The PDK used here is IHP SG13G2 with a modified .lib file: the timing, capacitance and power values were changed, while the .lef, .gds and wire RC files are unchanged. All results below are for the modified .lib, and differ from what the original PDK gives.

### src/rtl/step_debounce_pulse_pkg.sv
// Shared types for the step-button debounce stage.
// State encoding and default qualification length.
package step_debounce_pulse_pkg;

  localparam int unsigned STABLE_COUNT_DEF = 1000000;

  typedef enum logic [1:0] {
    IDLE        = 2'b00,
    PRESS_CHK   = 2'b01,
    PRESSED     = 2'b11,
    RELEASE_CHK = 2'b10
  } state_t;

  function automatic logic is_busy(state_t s);
    return (s == PRESS_CHK) || (s == RELEASE_CHK);
  endfunction

endpackage

### src/rtl/step_debounce_pulse_if.sv
// Button-side bundle of the debounce stage.
// Raw input in, conditioned level/pulse/count out.
interface step_debounce_pulse_if #(
  parameter int unsigned PCNT_WIDTH = 8
);
  logic                  btn_in;
  logic                  btn_level;
  logic                  btn_pulse;
  logic [PCNT_WIDTH-1:0] press_count;
  logic                  busy;

  modport master (
    output btn_in,
    input  btn_level,
    input  btn_pulse,
    input  press_count,
    input  busy
  );

  modport slave (
    input  btn_in,
    output btn_level,
    output btn_pulse,
    output press_count,
    output busy
  );
endinterface

### src/rtl/step_debounce_pulse_sync_2ff.sv
// Two-flop synchroniser for asynchronous inputs.
// Reusable for any single-bit async input.
module sync_2ff (
  input  logic clk,
  input  logic reset,
  input  logic d,
  output logic q
);

  logic meta;

  always_ff @(posedge clk or posedge reset) begin
    if (reset) begin
      meta <= 1'b0;
      q    <= 1'b0;
    end else begin
      meta <= d;
      q    <= meta;
    end
  end

endmodule

### src/rtl/step_debounce_pulse.sv
// Debounces the step button: clean level, one-cycle
// press pulse, wrapping press counter and busy flag.
module step_debounce_pulse
  import step_debounce_pulse_pkg::*;
#(
  parameter int unsigned STABLE_COUNT = STABLE_COUNT_DEF,
  parameter int unsigned PCNT_WIDTH   = 8
) (
  input logic                 clk,
  input logic                 reset,
  step_debounce_pulse_if.slave bus
);

  localparam int unsigned CNT_WIDTH = $clog2(STABLE_COUNT);
  localparam logic [CNT_WIDTH-1:0] CNT_MAX =
    CNT_WIDTH'(STABLE_COUNT - 1);
  localparam logic [CNT_WIDTH-1:0] CNT_ONE = CNT_WIDTH'(1);
  localparam logic [PCNT_WIDTH-1:0] PCNT_ONE = PCNT_WIDTH'(1);

  logic sync;

  state_t                state_q, state_d;
  logic [CNT_WIDTH-1:0]  cnt_q, cnt_d;
  logic                  level_q, level_d;
  logic                  pulse_q, pulse_d;
  logic                  busy_q, busy_d;
  logic [PCNT_WIDTH-1:0] count_q, count_d;

  sync_2ff u_sync (
    .clk   (clk),
    .reset (reset),
    .d     (bus.btn_in),
    .q     (sync)
  );

  always_ff @(posedge clk or posedge reset) begin
    if (reset) begin
      state_q <= IDLE;
      cnt_q   <= '0;
      level_q <= 1'b0;
      pulse_q <= 1'b0;
      busy_q  <= 1'b0;
      count_q <= '0;
    end else begin
      state_q <= state_d;
      cnt_q   <= cnt_d;
      level_q <= level_d;
      pulse_q <= pulse_d;
      busy_q  <= busy_d;
      count_q <= count_d;
    end
  end

  always_comb begin
    state_d = state_q;
    cnt_d   = cnt_q;
    level_d = level_q;
    pulse_d = 1'b0;
    count_d = count_q;
    unique case (state_q)
      IDLE: begin
        level_d = 1'b0;
        if (sync) begin
          state_d = PRESS_CHK;
          cnt_d   = '0;
        end
      end
      PRESS_CHK: begin
        if (!sync) begin
          state_d = IDLE;
          cnt_d   = '0;
        end else if (cnt_q == CNT_MAX) begin
          state_d = PRESSED;
          level_d = 1'b1;
          pulse_d = 1'b1;
          count_d = count_q + PCNT_ONE;
        end else begin
          cnt_d = cnt_q + CNT_ONE;
        end
      end
      PRESSED: begin
        level_d = 1'b1;
        if (!sync) begin
          state_d = RELEASE_CHK;
          cnt_d   = '0;
        end
      end
      RELEASE_CHK: begin
        // a bounce back high keeps the press without re-pulsing
        if (sync) begin
          state_d = PRESSED;
          cnt_d   = '0;
        end else if (cnt_q == CNT_MAX) begin
          state_d = IDLE;
          level_d = 1'b0;
        end else begin
          cnt_d = cnt_q + CNT_ONE;
        end
      end
      default: begin
        state_d = IDLE;
        cnt_d   = '0;
        level_d = 1'b0;
      end
    endcase
    busy_d = is_busy(state_d);
  end

  assign bus.btn_level   = level_q;
  assign bus.btn_pulse   = pulse_q;
  assign bus.press_count = count_q;
  assign bus.busy        = busy_q;

endmodule

### src/flat_wrapper.sv
// flat-port wrapper written by rule: the top's interface ports become plain ports
module step_debounce_pulse_flat import step_debounce_pulse_pkg::*;
#(
  parameter int unsigned STABLE_COUNT = STABLE_COUNT_DEF,
  parameter int unsigned PCNT_WIDTH   = 8
)
  (clk, reset, bus_btn_in, bus_btn_level, bus_btn_pulse, bus_press_count, bus_busy);
  step_debounce_pulse_if #(.PCNT_WIDTH(PCNT_WIDTH)) bus_i ();
  input logic clk;
  input logic reset;
  input wire logic [$bits(bus_i.btn_in)-1:0] bus_btn_in;
  output wire logic [$bits(bus_i.btn_level)-1:0] bus_btn_level;
  output wire logic [$bits(bus_i.btn_pulse)-1:0] bus_btn_pulse;
  output wire logic [$bits(bus_i.press_count)-1:0] bus_press_count;
  output wire logic [$bits(bus_i.busy)-1:0] bus_busy;
  assign bus_i.btn_in = bus_btn_in;
  assign bus_btn_level = bus_i.btn_level;
  assign bus_btn_pulse = bus_i.btn_pulse;
  assign bus_press_count = bus_i.press_count;
  assign bus_busy = bus_i.busy;
  step_debounce_pulse #(.STABLE_COUNT(STABLE_COUNT), .PCNT_WIDTH(PCNT_WIDTH)) u_core (.clk(clk), .reset(reset), .bus(bus_i));
endmodule
### config.mk
export PLATFORM = ihp-sg13g2
export DESIGN_NAME = step_debounce_pulse_flat
export DESIGN_NICKNAME = d
export VERILOG_FILES = /design/src/rtl/step_debounce_pulse_pkg.sv /design/src/rtl/step_debounce_pulse_if.sv /design/src/rtl/step_debounce_pulse_sync_2ff.sv /design/src/rtl/step_debounce_pulse.sv /design/src/flat_wrapper.sv
export SDC_FILE = /design/constraint.sdc
export NUM_CORES = 1
export LEC_CHECK = 0
export ABC_CLOCK_PERIOD_IN_PS = 1920
export BUFFER_PORTS_ARGS = -buffer_cell sg13g2_buf_2
export CAP_MARGIN = 20
export CORE_AREA = 24 24 123 126
export CTS_CLUSTER_DIAMETER = 120
export DETAILED_ROUTE_END_ITERATION = 16
export DIE_AREA = 0 0 147 150
export LIB_FILES = /design/modified/sg13g2_stdcell_typ_1p20V_25C.lib
export SYNTH_ARGS = -nofsm -noshare
export SYNTH_HDL_FRONTEND = slang
export SYNTH_SLANG_ARGS = --single-unit
### constraint.sdc
create_clock -name clk -period 1.92 [get_ports clk]
set_input_delay 0.192 -clock clk [delete_from_list [all_inputs] [get_ports clk]]
set_output_delay 0.192 -clock clk [all_outputs]
set_load 0.05 [all_outputs]
### ihp-sg13g2_excerpts/config.mk
# Excerpt of ihp-sg13g2/config.mk
# A value set with ?= is a default, which the design's own settings replace.
export DONT_USE_CELLS += \
sg13g2_lgcp_1 \
sg13g2_sighold \
sg13g2_slgcp_1 \
sg13g2_dfrbp_2
export IO_PLACER_V ?= Metal2
export IO_PLACER_H ?= Metal3
export MIN_ROUTING_LAYER    ?= Metal2
export MAX_ROUTING_LAYER    ?= Metal5
### ihp-sg13g2_excerpts/tech.lef
# Excerpt of ihp-sg13g2/lef/sg13g2_tech.lef
LAYER Metal1
  TYPE ROUTING ;
  DIRECTION HORIZONTAL ;
  PITCH 0.42 ;
  WIDTH 0.16 ;
END Metal1
LAYER Metal2
  TYPE ROUTING ;
  DIRECTION VERTICAL ;
  PITCH 0.48 ;
  WIDTH 0.20 ;
END Metal2
LAYER Metal3
  TYPE ROUTING ;
  DIRECTION HORIZONTAL ;
  PITCH 0.42 ;
  WIDTH 0.20 ;
END Metal3
LAYER Metal4
  TYPE ROUTING ;
  DIRECTION VERTICAL ;
  PITCH 0.48 ;
  WIDTH 0.20 ;
END Metal4
LAYER Metal5
  TYPE ROUTING ;
  DIRECTION HORIZONTAL ;
  PITCH 0.42 ;
  WIDTH 0.20 ;
END Metal5
# Excerpt of ihp-sg13g2/lef/sg13g2_stdcell.lef
SITE CoreSite
  CLASS CORE ;
  SIZE 0.48 BY 3.78 ;
END CoreSite
### ihp-sg13g2_excerpts/setRC.tcl
# Excerpt of ihp-sg13g2/setRC.tcl
# kohm/um and pF/um, for estimates until the routed wires are extracted.
set_layer_rc -layer Metal2 -resistance 2.53519E-03 -capacitance 1.69121E-04
set_layer_rc -layer Metal3 -resistance 1.54329E-03 -capacitance 1.82832E-04
set_layer_rc -layer Metal4 -resistance 6.31424E-04 -capacitance 1.66454E-04
set_layer_rc -layer Metal5 -resistance 6.84051E-04 -capacitance 8.57431E-05
set_wire_rc -signal -resistance 2.07259E-03 -capacitance 1.73072E-04
set_wire_rc -clock -resistance 2.48603E-03 -capacitance 1.44812E-04
### ihp-sg13g2_excerpts/modified/cells.lib
/* modified .lib (not the original values) */
/* Excerpt of the modified library that the flow read. It holds, for a selection of cell families,
   the type with the most total area after synthesis of the first run. It also covers part of the
   worst setup path after layout of the first run. Some of that path's arcs have their delay table,
   with only the index points near the path's slews and loads. Of an arc's conditions, only those
   that set its delay on the path are kept. Further tables are examples, with their first few index
   points only. Other cells, attributes and tables are omitted. */
/* /design/modified/sg13g2_stdcell_typ_1p20V_25C.lib (modified) */
library (sg13g2_stdcell_typ_1p20V_25C) {
  delay_model : table_lookup;
  capacitive_load_unit (1,pf);
  leakage_power_unit : "1pW";
  time_unit : "1ns";
  voltage_unit : "1V";
  input_threshold_pct_fall : 50;
  input_threshold_pct_rise : 50;
  nom_voltage : 1.2;
  output_threshold_pct_fall : 50;
  output_threshold_pct_rise : 50;
  slew_lower_threshold_pct_fall : 20;
  slew_lower_threshold_pct_rise : 20;
  slew_upper_threshold_pct_fall : 80;
  slew_upper_threshold_pct_rise : 80;
  power_lut_template (POWER_7x7ds1) {
    variable_1 : input_transition_time;
    variable_2 : total_output_net_capacitance;
  }
  lu_table_template (TIMING_DELAY_7x7ds1) {
    variable_1 : input_net_transition;
    variable_2 : total_output_net_capacitance;
  }
  power_lut_template (passive_POWER_7x1ds1) {
    variable_1 : input_transition_time;
  }
  cell (sg13g2_a21oi_1) {
    area : 9.072;
    cell_leakage_power : 73.2653;
    pin (Y) {
      direction : "output";
      function : "!((A1*A2)+B1)";
      max_capacitance : 0.3;
      timing () {
        related_pin : "A1";
        timing_sense : negative_unate;
        timing_type : combinational;
        cell_rise (TIMING_DELAY_7x7ds1) {
          index_1 ("0.0186, 0.0966, 0.174");
          index_2 ("0.001, 0.0234, 0.039");
          values ( \
            "0.0464411, 0.176916, 0.266049", \
            "0.0719213, 0.20905, 0.298603", \
            "0.0858692, 0.236067, 0.326759" \
          );
        }
      }
      internal_power () {
        related_pin : "B1";
        rise_power (POWER_7x7ds1) {
          index_1 ("0.0186, 0.0966, 0.174");
          index_2 ("0.001, 0.0234");
          values ( \
            "0.00220478, 0.00264468", \
            "0.00214634, 0.00240001", \
            "0.00229774, 0.00232475" \
          );
        }
      }
    }
    pin (A1) {
      direction : "input";
      capacitance : 0.00331531;
    }
    pin (A2) {
      direction : "input";
      capacitance : 0.00335444;
    }
    pin (B1) {
      direction : "input";
      capacitance : 0.00316612;
    }
  }
  cell (sg13g2_and4_1) {
    area : 14.5152;
    cell_leakage_power : 150.39;
    pin (X) {
      direction : "output";
      function : "(A*B*C*D)";
      max_capacitance : 0.3;
      timing () {
        related_pin : "A";
        timing_sense : positive_unate;
        timing_type : combinational;
        cell_rise (TIMING_DELAY_7x7ds1) {
          index_1 ("0.0186, 0.0966");
          index_2 ("0.001, 0.0234");
          values ( \
            "0.164985, 0.285142", \
            "0.208597, 0.329749" \
          );
        }
      }
    }
    pin (A) {
      direction : "input";
      capacitance : 0.00274893;
    }
    pin (B) {
      direction : "input";
      capacitance : 0.00289512;
    }
    pin (C) {
      direction : "input";
      capacitance : 0.00288978;
    }
    pin (D) {
      direction : "input";
      capacitance : 0.00289901;
    }
  }
  cell (sg13g2_buf_1) {
    area : 7.2576;
    cell_leakage_power : 60.6744;
    pin (X) {
      direction : "output";
      function : "A";
      max_capacitance : 0.3;
      timing () {
        related_pin : "A";
        timing_sense : positive_unate;
        timing_type : combinational;
        cell_fall (TIMING_DELAY_7x7ds1) {
          index_1 ("0.174, 0.3294, 0.6408");
          index_2 ("0.001, 0.0234");
          values ( \
            "0.179216, 0.277889", \
            "0.225633, 0.330801", \
            "0.286739, 0.403362" \
          );
        }
      }
    }
    pin (A) {
      direction : "input";
      capacitance : 0.00258026;
    }
  }
  cell (sg13g2_dfrbpq_1) {
    area : 48.9888;
    cell_leakage_power : 398.202;
    pin (Q) {
      direction : "output";
      function : "IQ";
      max_capacitance : 0.3;
    }
    pin (CLK) {
      direction : "input";
      capacitance : 0.00276968;
      internal_power () {
        rise_power (passive_POWER_7x1ds1) {
          index_1 ("0.0186, 0.0966");
          values ( \
            "0.00850604, 0.00820859" \
          );
        }
      }
    }
    pin (D) {
      direction : "input";
      capacitance : 0.00141962;
    }
    pin (RESET_B) {
      direction : "input";
      capacitance : 0.00508666;
    }
    ff (IQ,IQN) {
      clear : "RESET_B'";
      clocked_on : "CLK";
      next_state : "D";
    }
  }
  cell (sg13g2_dfrbpq_2) {
    area : 50.8032;
    pin (Q) {
      direction : "output";
      function : "IQ";
      max_capacitance : 0.6;
      timing () {
        related_pin : "CLK";
        timing_sense : non_unate;
        timing_type : rising_edge;
        cell_rise (TIMING_DELAY_7x7ds1) {
          index_1 ("0.0186, 0.0966");
          index_2 ("0.001, 0.0468");
          values ( \
            "0.304812, 0.435426", \
            "0.373151, 0.503749" \
          );
        }
      }
    }
    pin (CLK) {
      direction : "input";
      capacitance : 0.00277906;
    }
    pin (D) {
      direction : "input";
      capacitance : 0.00142328;
    }
    pin (RESET_B) {
      direction : "input";
      capacitance : 0.00513072;
    }
    ff (IQ,IQN) {
      clear : "RESET_B'";
      clocked_on : "CLK";
      next_state : "D";
    }
  }
  cell (sg13g2_inv_1) {
    area : 5.4432;
    cell_leakage_power : 43.4722;
    pin (Y) {
      direction : "output";
      function : "!(A)";
      max_capacitance : 0.3;
      timing () {
        related_pin : "A";
        timing_sense : negative_unate;
        timing_type : combinational;
        cell_rise (TIMING_DELAY_7x7ds1) {
          index_1 ("0.0186, 0.0966, 0.174");
          index_2 ("0.001, 0.0234");
          values ( \
            "0.024472, 0.101027", \
            "0.0474017, 0.151581", \
            "0.0588566, 0.191626" \
          );
        }
      }
    }
    pin (A) {
      direction : "input";
      capacitance : 0.00318287;
    }
  }
  cell (sg13g2_nand2_1) {
    area : 7.2576;
    cell_leakage_power : 47.1224;
    pin (Y) {
      direction : "output";
      function : "!(A*B)";
      max_capacitance : 0.3;
    }
    pin (A) {
      direction : "input";
      capacitance : 0.00277049;
    }
    pin (B) {
      direction : "input";
      capacitance : 0.002859;
    }
  }
  cell (sg13g2_nand3_1) {
    area : 9.072;
    pin (Y) {
      direction : "output";
      function : "!(A*B*C)";
      max_capacitance : 0.3;
      timing () {
        related_pin : "C";
        timing_sense : negative_unate;
        timing_type : combinational;
        cell_fall (TIMING_DELAY_7x7ds1) {
          index_1 ("0.174, 0.3294");
          index_2 ("0.001, 0.0234, 0.039");
          values ( \
            "0.108879, 0.272699, 0.375878", \
            "0.134341, 0.322018, 0.43114" \
          );
        }
      }
    }
    pin (A) {
      direction : "input";
      capacitance : 0.00276458;
    }
    pin (B) {
      direction : "input";
      capacitance : 0.00288911;
    }
    pin (C) {
      direction : "input";
      capacitance : 0.00286;
    }
  }
  cell (sg13g2_nor4_1) {
    area : 10.8864;
    cell_leakage_power : 64.8452;
    pin (Y) {
      direction : "output";
      function : "!(A+B+C+D)";
      max_capacitance : 0.3;
    }
    pin (A) {
      direction : "input";
      capacitance : 0.00292701;
    }
    pin (B) {
      direction : "input";
      capacitance : 0.00294294;
    }
    pin (C) {
      direction : "input";
      capacitance : 0.00291288;
    }
    pin (D) {
      direction : "input";
      capacitance : 0.00277594;
    }
  }
  cell (sg13g2_nor4_2) {
    area : 21.7728;
    pin (Y) {
      direction : "output";
      function : "!(A+B+C+D)";
      max_capacitance : 0.6;
      timing () {
        related_pin : "D";
        timing_sense : negative_unate;
        timing_type : combinational;
        cell_rise (TIMING_DELAY_7x7ds1) {
          index_1 ("0.0186, 0.0966, 0.174, 0.3294");
          index_2 ("0.001, 0.0468, 0.078");
          values ( \
            "0.108965, 0.59485, 0.918094", \
            "0.15144, 0.639679, 0.964173", \
            "0.182718, 0.687463, 1.01164", \
            "0.226466, 0.788183, 1.11429" \
          );
        }
      }
    }
    pin (A) {
      direction : "input";
      capacitance : 0.0056437;
    }
    pin (B) {
      direction : "input";
      capacitance : 0.00560282;
    }
    pin (C) {
      direction : "input";
      capacitance : 0.00555862;
    }
    pin (D) {
      direction : "input";
      capacitance : 0.00542329;
    }
  }
  cell (sg13g2_o21ai_1) {
    area : 9.072;
    cell_leakage_power : 107.644;
    pin (Y) {
      direction : "output";
      function : "!((A1+A2)*B1)";
      max_capacitance : 0.3;
      timing () {
        related_pin : "A1";
        timing_sense : negative_unate;
        timing_type : combinational;
        cell_rise (TIMING_DELAY_7x7ds1) {
          index_1 ("0.0186, 0.0966");
          index_2 ("0.001, 0.0234, 0.039");
          values ( \
            "0.0661731, 0.221391, 0.327674", \
            "0.0943948, 0.253472, 0.360035" \
          );
        }
      }
      internal_power () {
        related_pin : "B1";
        rise_power (POWER_7x7ds1) {
          index_1 ("0.0186, 0.0966, 0.174");
          index_2 ("0.001, 0.0234");
          values ( \
            "0.00136365, 0.00177718", \
            "0.00124016, 0.00158713", \
            "0.00135955, 0.00147065" \
          );
        }
      }
    }
    pin (A1) {
      direction : "input";
      capacitance : 0.00394471;
    }
    pin (A2) {
      direction : "input";
      capacitance : 0.0039085;
    }
    pin (B1) {
      direction : "input";
      capacitance : 0.00375527;
    }
  }
  cell (sg13g2_or2_1) {
    area : 9.072;
    cell_leakage_power : 105.703;
    pin (X) {
      direction : "output";
      function : "(A+B)";
      max_capacitance : 0.3;
      timing () {
        related_pin : "A";
        timing_sense : positive_unate;
        timing_type : combinational;
        cell_rise (TIMING_DELAY_7x7ds1) {
          index_1 ("0.0186, 0.0966, 0.174");
          index_2 ("0.001, 0.0234");
          values ( \
            "0.0862411, 0.187182", \
            "0.143102, 0.244843", \
            "0.17977, 0.282842" \
          );
        }
      }
    }
    pin (A) {
      direction : "input";
      capacitance : 0.00303656;
    }
    pin (B) {
      direction : "input";
      capacitance : 0.00282546;
    }
  }
  cell (sg13g2_xor2_1) {
    area : 14.5152;
    cell_leakage_power : 151.55;
    pin (X) {
      direction : "output";
      function : "(A^B)";
      max_capacitance : 0.3;
      timing () {
        related_pin : "B";
        timing_sense : positive_unate;
        timing_type : combinational;
        when : "!A";
        cell_rise (TIMING_DELAY_7x7ds1) {
          index_1 ("0.0966, 0.174, 0.3294");
          index_2 ("0.001, 0.0234, 0.039");
          values ( \
            "0.123164, 0.27473, 0.378692", \
            "0.147863, 0.299517, 0.403467", \
            "0.184329, 0.336355, 0.440553" \
          );
        }
      }
    }
    pin (A) {
      direction : "input";
      capacitance : 0.00626234;
    }
    pin (B) {
      direction : "input";
      capacitance : 0.00559781;
    }
  }
}
# results with the modified .lib
Word-level counts from Yosys, hierarchy flattened
Index checks and enable logic that the tools add are counted.

Equality and inequality tests: 12. Mux-type cells: 21. Reduce and logical (&&, ||, !) cells: 5. Add/subtract/negate cells: 2.

Operators with widths (number): two-way mux 20 bit (5); case mux 20 bit (4 select lines) (1); adder 20 x 1 -> 20 bit, second input constant (1); equality test 20 bit, second input constant (1); two-way mux 2 bit (6); adder 8 x 1 -> 8 bit, second input constant (1); inequality test 2 bit, second input constant (4); case mux 2 bit (4 select lines) (1); two-way mux 1 bit (7); equality test 2 bit, second input constant (3); equality test 2 x 1 -> 1 bit, second input constant (2); inequality test 2 x 1 -> 1 bit, second input constant (2); case mux 1 bit (4 select lines) (1); AND reduction 4 bit (1); AND reduction 3 bit (1); logical NOT 2 bit (1); AND reduction 2 bit (1); logical OR 1 bit (1).

Word-level logic and storage cells: 48. Register bits: 35. Output and inout bits: 11. Input bits: 3.

Longest topological paths before layout
Gate-level depths: netlist of the first run.

Word-level depth: 6. Depth in mapped cells: 8.

By module
From an unflattened synthesis of the first run, not the netlist that was laid out.

Cells, all modules: 188. Area total of the unflattened synthesis: 3189.7 µm².

By module, submodules not included: step_debounce_pulse (area an instance 3084.5 µm², seq. area each 1616.6 µm², instances 1, cells an instance 185); sync_2ff (area an instance 105.2 µm², seq. area each 98.0 µm², instances 1, cells an instance 3).

Worst setup path after synthesis of the first run
Ideal clock, no wire load.

Kind: reg2reg. Start point: register u_core.cnt_q[0]. End point: register u_core.count_q[2], in the netlist u_core.bus.press_count[2]. Data required time: 1661 ps. Arrival time: 1788 ps. Slack: -127 ps. Stages on the path, launching flop included: 8. Period minus slack after synthesis: 2047 ps. Path through: dfrbpq_1 nand4_1 buf_4 nor4_2 nand3_1 buf_4 nor3_2 xor2_1.

Cells in the longest elaborated chain, start to end: 2.

Ends and longest elaborated chain: from (decl) (line step_debounce_pulse.sv:23) `logic [CNT_WIDTH-1:0] cnt_q, cnt_d;`; from (signal assigned) (line step_debounce_pulse.sv:46) `cnt_q <= cnt_d;`; equality test 20 bit (line step_debounce_pulse.sv:72) `end else if (cnt_q == CNT_MAX) begin`; AND reduction 3 bit (no line); to (signal assigned) (line step_debounce_pulse.sv:50) `count_q <= count_d;`; to (decl) (line step_debounce_pulse.sv:27) `logic [PCNT_WIDTH-1:0] count_q, count_d;`.

Every way passes these cells. A chain may end at the register's enable or synchronous reset.

Worst setup path in the final report of the first run
Start point: register u_core.cnt_q[0]. End point: register u_core.count_q[6], in the netlist u_core.bus.press_count[6].

Same word-level chain as after synthesis.

Cells and area after synthesis of the first run, for the excerpt's cell types
Cells by type: dfrbpq_1 (number 35, total area 1714.6 µm²); o21ai_1 (number 25, total area 226.8 µm²); a21oi_1 (number 20, total area 181.4 µm²); nand2_1 (number 18, total area 130.6 µm²); nand3_1 (number 14, total area 127.0 µm²); xor2_1 (number 8, total area 116.1 µm²); inv_1 (number 12, total area 65.3 µm²); nor4_1 (number 6, total area 65.3 µm²); buf_1 (number 8, total area 58.1 µm²); and4_1 (number 2, total area 29.0 µm²); nor4_2 (number 1, total area 21.8 µm²); or2_1 (number 1, total area 9.1 µm²); other types (13) (number 52, total area 560.6 µm²); total (number 202, total area 3305.8 µm²).

Worst setup path after layout of the first run, arc by arc
Loads are pin plus wire capacitance. Wire resistance can move a delay away from a plain table lookup.

Kind: reg2reg. Launch clock arrival: 0.4202 ns.

Arc by arc: dfrbpq_2 (pins CLK -> Q, transitions rise -> rise, input wire delay 0.0000 ns, slew at the input 0.0699 ns, load 0.0091 pF, arc delay 0.3728 ns); nand4_1 (pins D -> Y, transitions rise -> fall, input wire delay 0.0001 ns, slew at the input 0.0605 ns, load 0.0144 pF, arc delay 0.2222 ns); nor4_2 (pins D -> Y, transitions fall -> rise, input wire delay 0.0002 ns, slew at the input 0.2061 ns, load 0.0114 pF, arc delay 0.3095 ns); nand3_1 (pins C -> Y, transitions rise -> fall, input wire delay 0.0001 ns, slew at the input 0.3004 ns, load 0.0220 pF, arc delay 0.3015 ns); buf_1 (pins A -> X, transitions fall -> fall, input wire delay 0.0003 ns, slew at the input 0.2695 ns, load 0.0071 pF, arc delay 0.2358 ns); nor4_2 (pins D -> Y, transitions fall -> rise, input wire delay 0.0001 ns, slew at the input 0.0662 ns, load 0.0079 pF, arc delay 0.2080 ns); xor2_1 (pins B -> X, transitions rise -> rise, input wire delay 0.0001 ns, slew at the input 0.2527 ns, load 0.0027 pF, arc delay 0.1779 ns).

Arrival time: 2.2488 ns. Data required time: 2.1137 ns. Slack: -0.1351 ns.

# results with the modified .lib
==> results of run 1 <==
-- area by class of cell --
cell class,instances,area (um^2),share of cell area
inverters,12,65.3,0.0154
flip-flops and latches,35,1720,0.407
repair buffers,79,735,0.174
clock buffers,14,176,0.0416
multi-input cells,143,1530,0.362
-- cells in the final DEF, fill, tap and decap left out, drive strengths merged --
cell type / count
nand4: 8
or2: 1
and2: 1
nand3: 14
o21ai: 25
xor2: 8
nand2b: 8
and4: 2
nor3: 7
dfrbpq: 35
dlygate4sd3: 1
nor4: 7
a21o: 7
a21oi: 20
nand2: 18
inv: 12
nor2b: 4
nor2: 6
nand3b: 2
buf: 92
a22oi: 2
xnor2: 3
-- power breakdown --
group	total (mW)	switching (mW)	internal [mW]
logic	0.0519	0.0369	0.0150
clock network	0.309	0.173	0.136
registers	0.759	0.00340	0.755
total	1.12	0.213	0.906
-- layer usage --
metal,vias to the layer above,track usage
Metal4,3,0
Metal1,898,-
Metal3,34,0.0627
Metal2,722,0.0920
Metal5,-,0
-- registers in the layout (all words and copies together) (netlist names) --
| signal | cells |
|---|---|
| u_core.u_sync.q | 1 |
| u_core.bus.btn_pulse | 1 |
| u_core.cnt_q | 20 |
| u_core.u_sync.meta | 1 |
| u_core.state_q | 2 |
| u_core.bus.busy | 1 |
| u_core.bus.press_count | 8 |
| u_core.bus.btn_level | 1 |
-- stage by stage --
stage               setup TNS [ns]  cells
finish                       -1.24    283
global route                 -5.06    283
CTS                          -1.15    274
detailed placement           -2.25    253
global placement             -1.44    253
floorplan                   -0.401    202
-- worst max-delay path: cells and delay by family (launching register included) --
family	cells	cell delay (ns)
and+or+nand+nor	4	1.04
DFF	1	0.37
buffers and inverters	1	0.24
xor gates and xnor gates	1	0.18
-- worst paths after layout --
| path | end | slack (ns) | cells after the start |
|---|---|---|---|
| worst max-delay path | u_core.bus.press_count[6]$_DFFE_PP0P_ | -0.14 | 6 |
| worst min-delay path | u_core.bus.press_count[7]$_DFFE_PP0P_ | 0.26 | 2 |
| worst max register to register | u_core.bus.press_count[6]$_DFFE_PP0P_ | -0.14 | 6 |
| worst min register to register | u_core.u_sync.q$_DFF_PP0_ | 0.38 | 0 |
| max in group asynchronous | u_core.cnt_q[5]$_DFFE_PP0P_ | 1.06 | 3 |
| min in group clk | u_core.u_sync.q$_DFF_PP0_ | 0.38 | 0 |
-- repair_timing --
item / CTS / global route
setup endpoints to repair: 25 / 32
resized for setup: 11 / 29
endpoints found under the hold margin: 1 / 0
pin swaps: 5 / 26
hold buffers: 1 / 0
setup buffers: 7 / 9
-- cell families (layout without fill, tap and decap cells) --
kind of cell / Yosys count / in the layout / share of synthesized area
buffers and inverters: 24 / 105 / 0.0516
and+or+nand+nor: 78 / 78 / 0.224
DFF: 35 / 35 / 0.519
AOI/OAI and AO/OA: 54 / 54 / 0.157
xor gates and xnor gates: 11 / 11 / 0.0483
==> metrics.yaml, run 1 <==
place:
  gp_congestion: 0.514
  io_buffers: 13
  post-place-ws_ns: -0.202
  hpwl_um: 4230
  placed_cell_area_um2: 3700
clock_tree:
  h-tree-depth: 3
  numCtsBuffers: 9
  clk_pin_slew_ns: 0.07
  cts.sinks: 35
  clkLatencyLatePin_ns: 0.42
  cts_root_buffer: "buf_4"
  cts_tree: "done"
  clockBufferDepth: 2
timing:
  min_period_ns: 2.06
  fin_crit_sh: 1.07
  final_max_slew_viol_count: 0
  final-hold-violation-count: 0
  max_freq_mhz: 487
  drv_fanout: 0
  tightest_slew_ns: 0.429
  worst_slack_ns: -0.135
  rsz0062_at_grt: "true"
  hold_ws_ns: 0.259
  relSlewSlack: 0.829
  finalSetupViolCount: 19
  fin_worst_skew_ns: 0.00565
final_layout:
  n_antenna_cell: 0
  n_fill_cell: 574
  final_nets: 283
  drive_gt1_frac: 0.258
  post-route-util: 0.436
  finalInstanceArea_um2: 4230
  area_growth_pct: 28.1
logic_synthesis:
  synth.avg_cell_area_um2: 16.4
  netlist_top_cells_count: "dfrbpq_1, o21ai_1, a21oi_1, nand2_1, nand3_1"
  synth_area_leaders: "dfrbpq_1, o21ai_1, a21oi_1"
  yosysMostFrequentCell: "dfrbpq_1"
  post_synth_num_cell_types: 25
  synth.yosys.seq_area_share: 0.519
  synth_cells: 202
  synth.ff_latch_count: 35
  synth_area_leader_cell: "dfrbpq_1"
  syn_area_um2: 3310
  yosysTopAreaCellShare: 0.519
  yosysWarningCount: 1
  synth_fp_nets: 205
  synthFlopType: "dfrbpq_1"
routing:
  post_drt_wl_per_cell_um: 20.5
  wl_metal3_um: 2540
  metal4_length_um: 139
  topRoutingLayerUsed: "Metal5"
  via_per_inst: 5.86
  drt_iter0_markers: 104
  remaining_drc_errors: 0
  ant_nets: 0
  routed_wl_um: 5790
  vias: 1657
  wl_metal2_um: 3080
  drtPass1Iterations: 4
global_routing:
  grt_util_all_layers: 0.0378
  grt_pass1_wl_um: 9440
  grt_max_degree: 9
  antenna_found_initial: 0
  grt_overflow_total: 0
  grt_pass1_vias: 1640
setup_path:
  cp_max_fo: 5
  r2r_start: "u_core.cnt_q[0]$_DFFE_PP0P_"
  path_common_cell: "nor4_2"
  slowest_delay_ns: 0.37
  startpoint_type: "flip-flop"
  startpoint: "u_core.cnt_q[0]$_DFFE_PP0P_"
  cp_data_required_time_ns: 2.11
  arrival_ns: 2.25
  crit_chain: "nand4_1 > nor4_2 > nand3_1 > buf_1 > nor4_2 > xor2_1"
  cp_slowest_cell: "dfrbpq_2"
  criticalPathCategory: "flip-flop to flip-flop"
  end_kind: "flip-flop"
min_path:
  worstHoldPathType: "input port to async pin"
die:
  nWellTaps: 0
  die_h_um: 150
  die_area_um2: 22100
  rows: 26
  io_pins: 14
  core_um2: 9720
  dieWidth_um: 147
  start_util: 0.340
status:
  violations: "setup timing"
  status: "complete, but fails checks"
pwr:
  p_leak_nw: 253
  fin_total_pwr_mw: 1.12
  power_per_cell_area_nw_per_um2: 264
  peakVddDrop_v: 0.00256
job:
  cap_viol_max_count: 0
Power figures use the tool's default switching activity.
==> run 2, diff against run 1 <==
--- a/config.mk
+++ b/config.mk
@@ -9,8 +9,8 @@
 export BUFFER_PORTS_ARGS = -buffer_cell sg13g2_buf_2
 export CAP_MARGIN = 20
-export CORE_AREA = 24 24 123 126
+export CORE_AREA = 30 30 129 132
 export CTS_CLUSTER_DIAMETER = 120
 export DETAILED_ROUTE_END_ITERATION = 16
-export DIE_AREA = 0 0 147 150
+export DIE_AREA = 0 0 159 162
 export LIB_FILES = /design/modified/sg13g2_stdcell_typ_1p20V_25C.lib
 export SYNTH_ARGS = -nofsm -noshare
==> constraint.sdc (replaced) <==
create_clock -name clk -period 1.92 [get_ports clk]
set_input_delay 0 -clock clk [delete_from_list [all_inputs] [get_ports clk]]
set_output_delay 0 -clock clk [all_outputs]
set_load 0.05 [all_outputs]
# results with the modified .lib
==> run 2 against run 1 <==
  * The flow still finishes with violations (setup timing)
  * Die area up 17%
  * Fmax fell by 2.0%
  * Non-clock buffer count is 4 higher
  * Clock skew up 0.0023 ns
  * Register-to-register slack got worse by 0.04 ns
  * Clock-buffer cell count is the same
  * First-iteration DRC count shrank 19%
  * Global-route usage is 0.61 points lower
  * Utilization increased by 0.12 points
  * Combinational power shrank 1%
  * Cell area down 0.21%
  * Critical path type unchanged
  * Critical endpoint is now u_core.bus.press_count[7]$_DFFE_PP0P_
  * Largest cell class unchanged
==> metrics.yaml, run 2 (synthesized netlist as in run 1, its figures left out) <==
timing:
  fin_worst_skew_ns: 0.00797  # was 0.00565 ns
  worst_slack_ns: -0.177  # was -0.135 ns
  tightest_slew_ns: 0.441  # was 0.429 ns
  drv_fanout: 0  # unchanged
  max_freq_mhz: 477  # was 487 MHz
  fin_crit_sh: 1.09  # was 1.07
  relSlewSlack: 0.824  # was 0.829
  min_period_ns: 2.10  # was 2.06 ns
  final-hold-violation-count: 0  # unchanged
  rsz0062_at_grt: "true"  # unchanged
  finalSetupViolCount: 15  # was 19
  final_max_slew_viol_count: 0  # unchanged
global_routing:
  antenna_found_initial: 0  # unchanged
  busiest_layer: "Metal2"  # unchanged
  grt_use_metal2: 0.0752  # was 0.0920
  grt_max_degree: 9  # unchanged
  grt_pass1_vias: 1585  # was 1640
  grt_util_metal3: 0.0538  # was 0.0627
  grt_util_all_layers: 0.0317  # was 0.0378
  grt_pass1_wl_um: 9350  # was 9440 um
  grt_overflow_total: 0  # unchanged
  metal4_usage: 0  # unchanged
final_layout:
  largest_reg_flops: 20  # unchanged
  layout.cells.non_filler: 287  # was 283
  final_nets: 287  # was 283
  drive_gt1_frac: 0.240  # was 0.258
  n_antenna_cell: 0  # unchanged
  finalInstanceArea_um2: 4230  # about the same
  area_growth_pct: 27.8  # was 28.1%
  max_flop_register: "u_core.cnt_q"  # unchanged
  final_common_cell: "buf_1"  # unchanged
  final_cell_mix: "buf_1, dfrbpq_1, buf_2"  # was buf_1, buf_2, dfrbpq_1
routing:
  ant_nets: 0  # unchanged
  drtPass1Iterations: 4  # unchanged
  post_drt_wl_per_cell_um: 21.0  # was 20.5 um
  via_per_inst: 5.83  # was 5.86
  routed_wl_um: 6010  # was 5790 um
  drt_iter0_markers: 84  # was 104
  vias: 1674  # was 1657
  remaining_drc_errors: 0  # unchanged
die:
  rows: 26  # unchanged
  start_util: 0.342  # was 0.340
  core_um2: 9670  # was 9720 um^2
  die_area_um2: 25800  # was 22100 um^2
  die_h_um: 162  # was 150 um
  io_pins: 14  # unchanged
  nWellTaps: 0  # unchanged
  dieWidth_um: 159  # was 147 um
min_path:
  worstHoldPathType: "input port to async pin"  # unchanged
setup_path:
  startpoint_type: "flip-flop"  # unchanged
  end_kind: "flip-flop"  # unchanged
  cp_data_required_time_ns: 2.13  # was 2.11 ns
  criticalPathCategory: "flip-flop to flip-flop"  # unchanged
  r2r_cells: 7  # was 6
  cp_max_fo: 4  # was 5
  arrival_ns: 2.31  # was 2.25 ns
clock_tree:
  cts.sinks: 35  # unchanged
  h-tree-depth: 3  # unchanged
  numCtsBuffers: 9  # unchanged
  clockBufferDepth: 2  # unchanged
  clk_pin_slew_ns: 0.07  # about the same
  cts_tree: "done"  # unchanged
  clkLatencyLatePin_ns: 0.43  # was 0.42 ns
  cts_root_buffer: "buf_4"  # unchanged
place:
  io_buffers: 13  # unchanged
  placed_cell_area_um2: 3760  # was 3700 um^2
  gp_congestion: 0.494  # was 0.514
  hpwl_um: 4250  # was 4230 um
  place_inst: 257  # was 253
pwr:
  power_per_cell_area_nw_per_um2: 265  # was 264 nW/um^2
  p_leak_nw: 247  # was 253 nW
  peakVddDrop_v: 0.00145  # was 0.00256 V
status:
  status: "complete, but fails checks"  # unchanged
  violations: "setup timing"  # unchanged
job:
  cap_viol_max_count: 0  # unchanged
-- run 2: changes by cell type in the layout (fill, tap and decap cells not counted), sizes merged --
cell	previous run	this run
buf	92	96
-- run 2: metrics by stage --
stage | worst slack [ns] | setup TNS (ns) | total power, mW | hold WS [ns] | util
after CTS | -0.176 | -2.35 | 1.13 | 0.152 | 0.424
final | -0.177 | -1.57 | 1.12 | 0.157 | 0.437
after global placement | -0.195 | -1.92 | 0.823 | 0.167 | 0.389
after detailed placement | -0.213 | -1.85 | 0.823 | 0.166 | 0.389
after global routing | -0.341 | -4.66 | 1.16 | 0.162 | 0.437
after floorplan | -0.110 | -0.401 | 0.804 | 0.0587 | -
-- run 2: path summary, 6_finish.rpt --
kind	start	end	slack, ns
min in group clk	bus_btn_in	u_core.u_sync.meta$_DFF_PP0_	0.38
hold reg to reg	u_core.u_sync.meta$_DFF_PP0_	u_core.u_sync.q$_DFF_PP0_	0.38
setup / recovery	u_core.cnt_q[0]$_DFFE_PP0P_	u_core.bus.press_count[7]$_DFFE_PP0P_	-0.18
setup reg to reg	u_core.cnt_q[0]$_DFFE_PP0P_	u_core.bus.press_count[7]$_DFFE_PP0P_	-0.18
hold / removal	reset	u_core.bus.btn_level$_DFFE_PP0P_	0.16
max in group asynchronous	reset	u_core.cnt_q[15]$_DFFE_PP0P_	1.22
-- run 2: layout make-up --
class / instances / area, um^2
repair buffers: 83 / 731
flip-flops and latches: 35 / 1720
inverters: 12 / 65.3
clock buffers: 14 / 176
multi-input cells: 143 / 1530
fillers: 597 / 5450
-- run 2: repair_timing --
item | 4_1_cts | 5_1_grt
setup buffers | 9 | 9
pin swaps | 15 | 13
hold buffers | 1 | 0
resized for setup | 17 | 17
endpoints found under the hold margin | 1 | 0
endpoints found under the setup margin | 22 | 31
-- run 2: worst max-delay path, cell delays in order, from the launching register on --
cell      delay, ns
dfrbpq_2       0.38
nand4_1        0.20
nor4_2         0.34
buf_1          0.24
nand3_1        0.19
buf_1          0.22
nor3_2         0.15
xor2_1         0.15
-- run 2: power breakdown --
group	switching [mW]	internal (mW)
clock network	0.172	0.136
registers	0.00384	0.755
logic	0.0363	0.0151
total	0.212	0.906
-- run 2: layer usage --
layer	routed length (um)	vias to the layer above
Metal5	0	-
Metal4	110	0
Metal3	2680	24
Metal2	3230	746
Metal1	-	904
==> run 3, diff against run 2 <==
--- a/config.mk
+++ b/config.mk
@@ -14,4 +14,5 @@
 export DIE_AREA = 0 0 159 162
 export LIB_FILES = /design/modified/sg13g2_stdcell_typ_1p20V_25C.lib
+export REMOVE_ABC_BUFFERS = 1
 export SYNTH_ARGS = -nofsm -noshare
 export SYNTH_HDL_FRONTEND = slang
==> constraint.sdc (replaced) <==
create_clock -name clk -period 1.92 [get_ports clk]
set_input_delay 0 -clock clk [delete_from_list [all_inputs] [get_ports clk]]
set_output_delay 0 -clock clk [all_outputs]
set_load 0.01 [all_outputs]
# results with the modified .lib
==> run 3 against run 2 <==
  * The flow still finishes with violations (setup timing)
  * Register-to-register slack gained 0.03 ns
  * Power grew 0.13%
  * Sequential share of layout area grew 1.7 points
  * Fmax grew 1.4%
  * Critical path type unchanged
  * Highest routed layer unchanged
==> metrics.yaml, run 3 (synthesized netlist as in run 1, its figures left out) <==
setup_path:
  startpoint: "u_core.cnt_q[16]$_DFFE_PP0P_"  # was u_core.cnt_q[0]$_DFFE_PP0P_
  r2r_start: "u_core.cnt_q[16]$_DFFE_PP0P_"  # was u_core.cnt_q[0]$_DFFE_PP0P_
  r2r_slack_ns: -0.15  # was -0.18 ns
  arrival_ns: 2.24  # was 2.31 ns
  r2r_cells: 7  # unchanged
  end_kind: "flip-flop"  # unchanged
  reg2reg_to: "u_core.bus.press_count[3]$_DFFE_PP0P_"  # was u_core.bus.press_count[7]$_DFFE_PP0P_
  crit_end: "u_core.bus.press_count[3]$_DFFE_PP0P_"  # was u_core.bus.press_count[7]$_DFFE_PP0P_
  cp_data_required_time_ns: 2.10  # was 2.13 ns
  cp_max_fo: 5  # was 4
  criticalPathCategory: "flip-flop to flip-flop"  # unchanged
  startpoint_type: "flip-flop"  # unchanged
clock_tree:
  cts.sinks: 35  # unchanged
  clk_pin_slew_ns: 0.08  # was 0.07 ns
  clockBufferDepth: 2  # unchanged
  h-tree-depth: 3  # unchanged
  clkLatencyLatePin_ns: 0.43  # about the same
  numCtsBuffers: 9  # unchanged
  cts_tree: "done"  # unchanged
  cts_root_buffer: "buf_4"  # unchanged
routing:
  vias: 1688  # was 1674
  wl_metal2_um: 3170  # was 3230 um
  post_drt_wl_per_cell_um: 22.0  # was 21.0 um
  wl_metal3_um: 2690  # was 2680 um
  remaining_drc_errors: 0  # unchanged
  metal4_length_um: 198  # was 110 um
  via_per_inst: 6.12  # was 5.83
  drtPass1Iterations: 4  # unchanged
  ant_nets: 0  # unchanged
  drt_iter0_markers: 67  # was 84
  routed_wl_um: 6070  # was 6010 um
timing:
  fin_crit_sh: 1.08  # was 1.09
  rsz0062_at_grt: "true"  # unchanged
  min_period_ns: 2.07  # was 2.10 ns
  final-hold-violation-count: 0  # unchanged
  relSlewSlack: 0.820  # was 0.824
  worst_slack_ns: -0.147  # was -0.177 ns
  drv_fanout: 0  # unchanged
  setup_tns_ns: -1.58  # was -1.57 ns
  tightest_slew_ns: 0.451  # was 0.441 ns
  final_max_slew_viol_count: 0  # unchanged
  finalSetupViolCount: 25  # was 15
  max_freq_mhz: 484  # was 477 MHz
  fin_worst_skew_ns: 0.0117  # was 0.00797 ns
pwr:
  p_leak_nw: 254  # was 247 nW
  power_per_cell_area_nw_per_um2: 276  # was 265 nW/um^2
  peakVddDrop_v: 0.00367  # was 0.00145 V
global_routing:
  grt_overflow_total: 0  # unchanged
  grt_pass1_vias: 1640  # was 1585
  grt_pass1_wl_um: 9870  # was 9350 um
  grt_util_all_layers: 0.0332  # was 0.0317
  antenna_found_initial: 0  # unchanged
  grt_max_degree: 9  # unchanged
status:
  status: "complete, but fails checks"  # unchanged
  violations: "setup timing"  # unchanged
die:
  rows: 26  # unchanged
  nWellTaps: 0  # unchanged
  io_pins: 14  # unchanged
  die_h_um: 162  # unchanged
  dieWidth_um: 159  # unchanged
  die_area_um2: 25800  # unchanged
  start_util: 0.342  # unchanged
  core_um2: 9670  # unchanged
final_layout:
  layout.cells.non_filler: 276  # was 287
  final_cell_mix: "buf_1, dfrbpq_1, buf_2"  # unchanged
  n_antenna_cell: 0  # unchanged
  multi_input_area_um2: 1480  # was 1530 um^2
  final_nets: 276  # was 287
  largest_reg_flops: 20  # unchanged
  final_common_cell: "buf_1"  # unchanged
  drive_gt1_frac: 0.185  # was 0.240
  regArea_um2: 1720  # about the same
  max_flop_register: "u_core.cnt_q"  # unchanged
  area_growth_pct: 22.7  # was 27.8%
  n_fill_cell: 600  # was 597
place:
  place_inst: 254  # was 257
  hpwl_um: 4500  # was 4250 um
  gp_congestion: 0.498  # was 0.494
  io_buffers: 13  # unchanged
job:
  cap_viol_max_count: 0  # unchanged
min_path:
  worstHoldPathType: "input port to async pin"  # unchanged
run 3: metrics by stage:
stage	hold WS, ns	setup slack (ns)	power [mW]	util	cell area [um^2]
6_report	0.122	-0.147	1.12	0.419	4060
5_1_grt	0.130	-0.300	1.16	0.419	4060
4_1_cts	0.130	-0.147	1.13	0.419	4050
3_5_place_dp	0.171	-0.155	0.821	0.386	3730
3_3_place_gp	0.167	-0.0689	0.821	0.386	3730
2_1_floorplan	0.0587	-0.573	0.801	-	3200
run 3: worst min path at each step:
stage,start,endpoint,cells past startpoint
3_5_place_dp,bus_btn_in,u_core.u_sync.meta$_DFF_PP0_,1
2_1_floorplan,bus_btn_in,u_core.u_sync.meta$_DFF_PP0_,0
3_3_place_gp,bus_btn_in,u_core.u_sync.meta$_DFF_PP0_,1
5_1_grt,reset,u_core.cnt_q[1]$_DFFE_PP0P_,2
6_report,reset,u_core.cnt_q[2]$_DFFE_PP0P_,2
4_1_cts,reset,u_core.bus.press_count[1]$_DFFE_PP0P_,2
run 3: cell type report:
cell class	count	area share
multi-input cells	143	0.364
flip-flops and latches	35	0.424
repair buffers	72	0.153
clock buffers	14	0.0434
inverters	12	0.0161
run 3: critical path, stage by stage (launching register included):
cell and delay [ns]:
dfrbpq_1 0.37, nand3_1 0.13, nor4_2 0.26, buf_2 0.24, nand3_1 0.20, buf_2 0.26
nor3_2 0.20, xnor2_1 0.16
run 3: metal layers:
layer   global-route usage  share of wire  vias up
Metal3              0.0539           0.44       45
Metal4                   0          0.033        0
Metal2              0.0824           0.52      753
Metal1                   -              -      890
Metal5                   0              0        -
run 3: power by group:
group	switching, mW	internal [mW]
registers	0.00300	0.755
logic	0.0349	0.0143
clock network	0.176	0.136
total	0.214	0.905
run 3: timing repair:
action | in CTS | in global routing
hold buffers | 1 | 0
gates resized for setup | 12 | 3
endpoints found under the setup margin | 23 | 32
pin swaps | 13 | 2
endpoints found under the hold margin | 1 | 0
setup buffers | 9 | 0
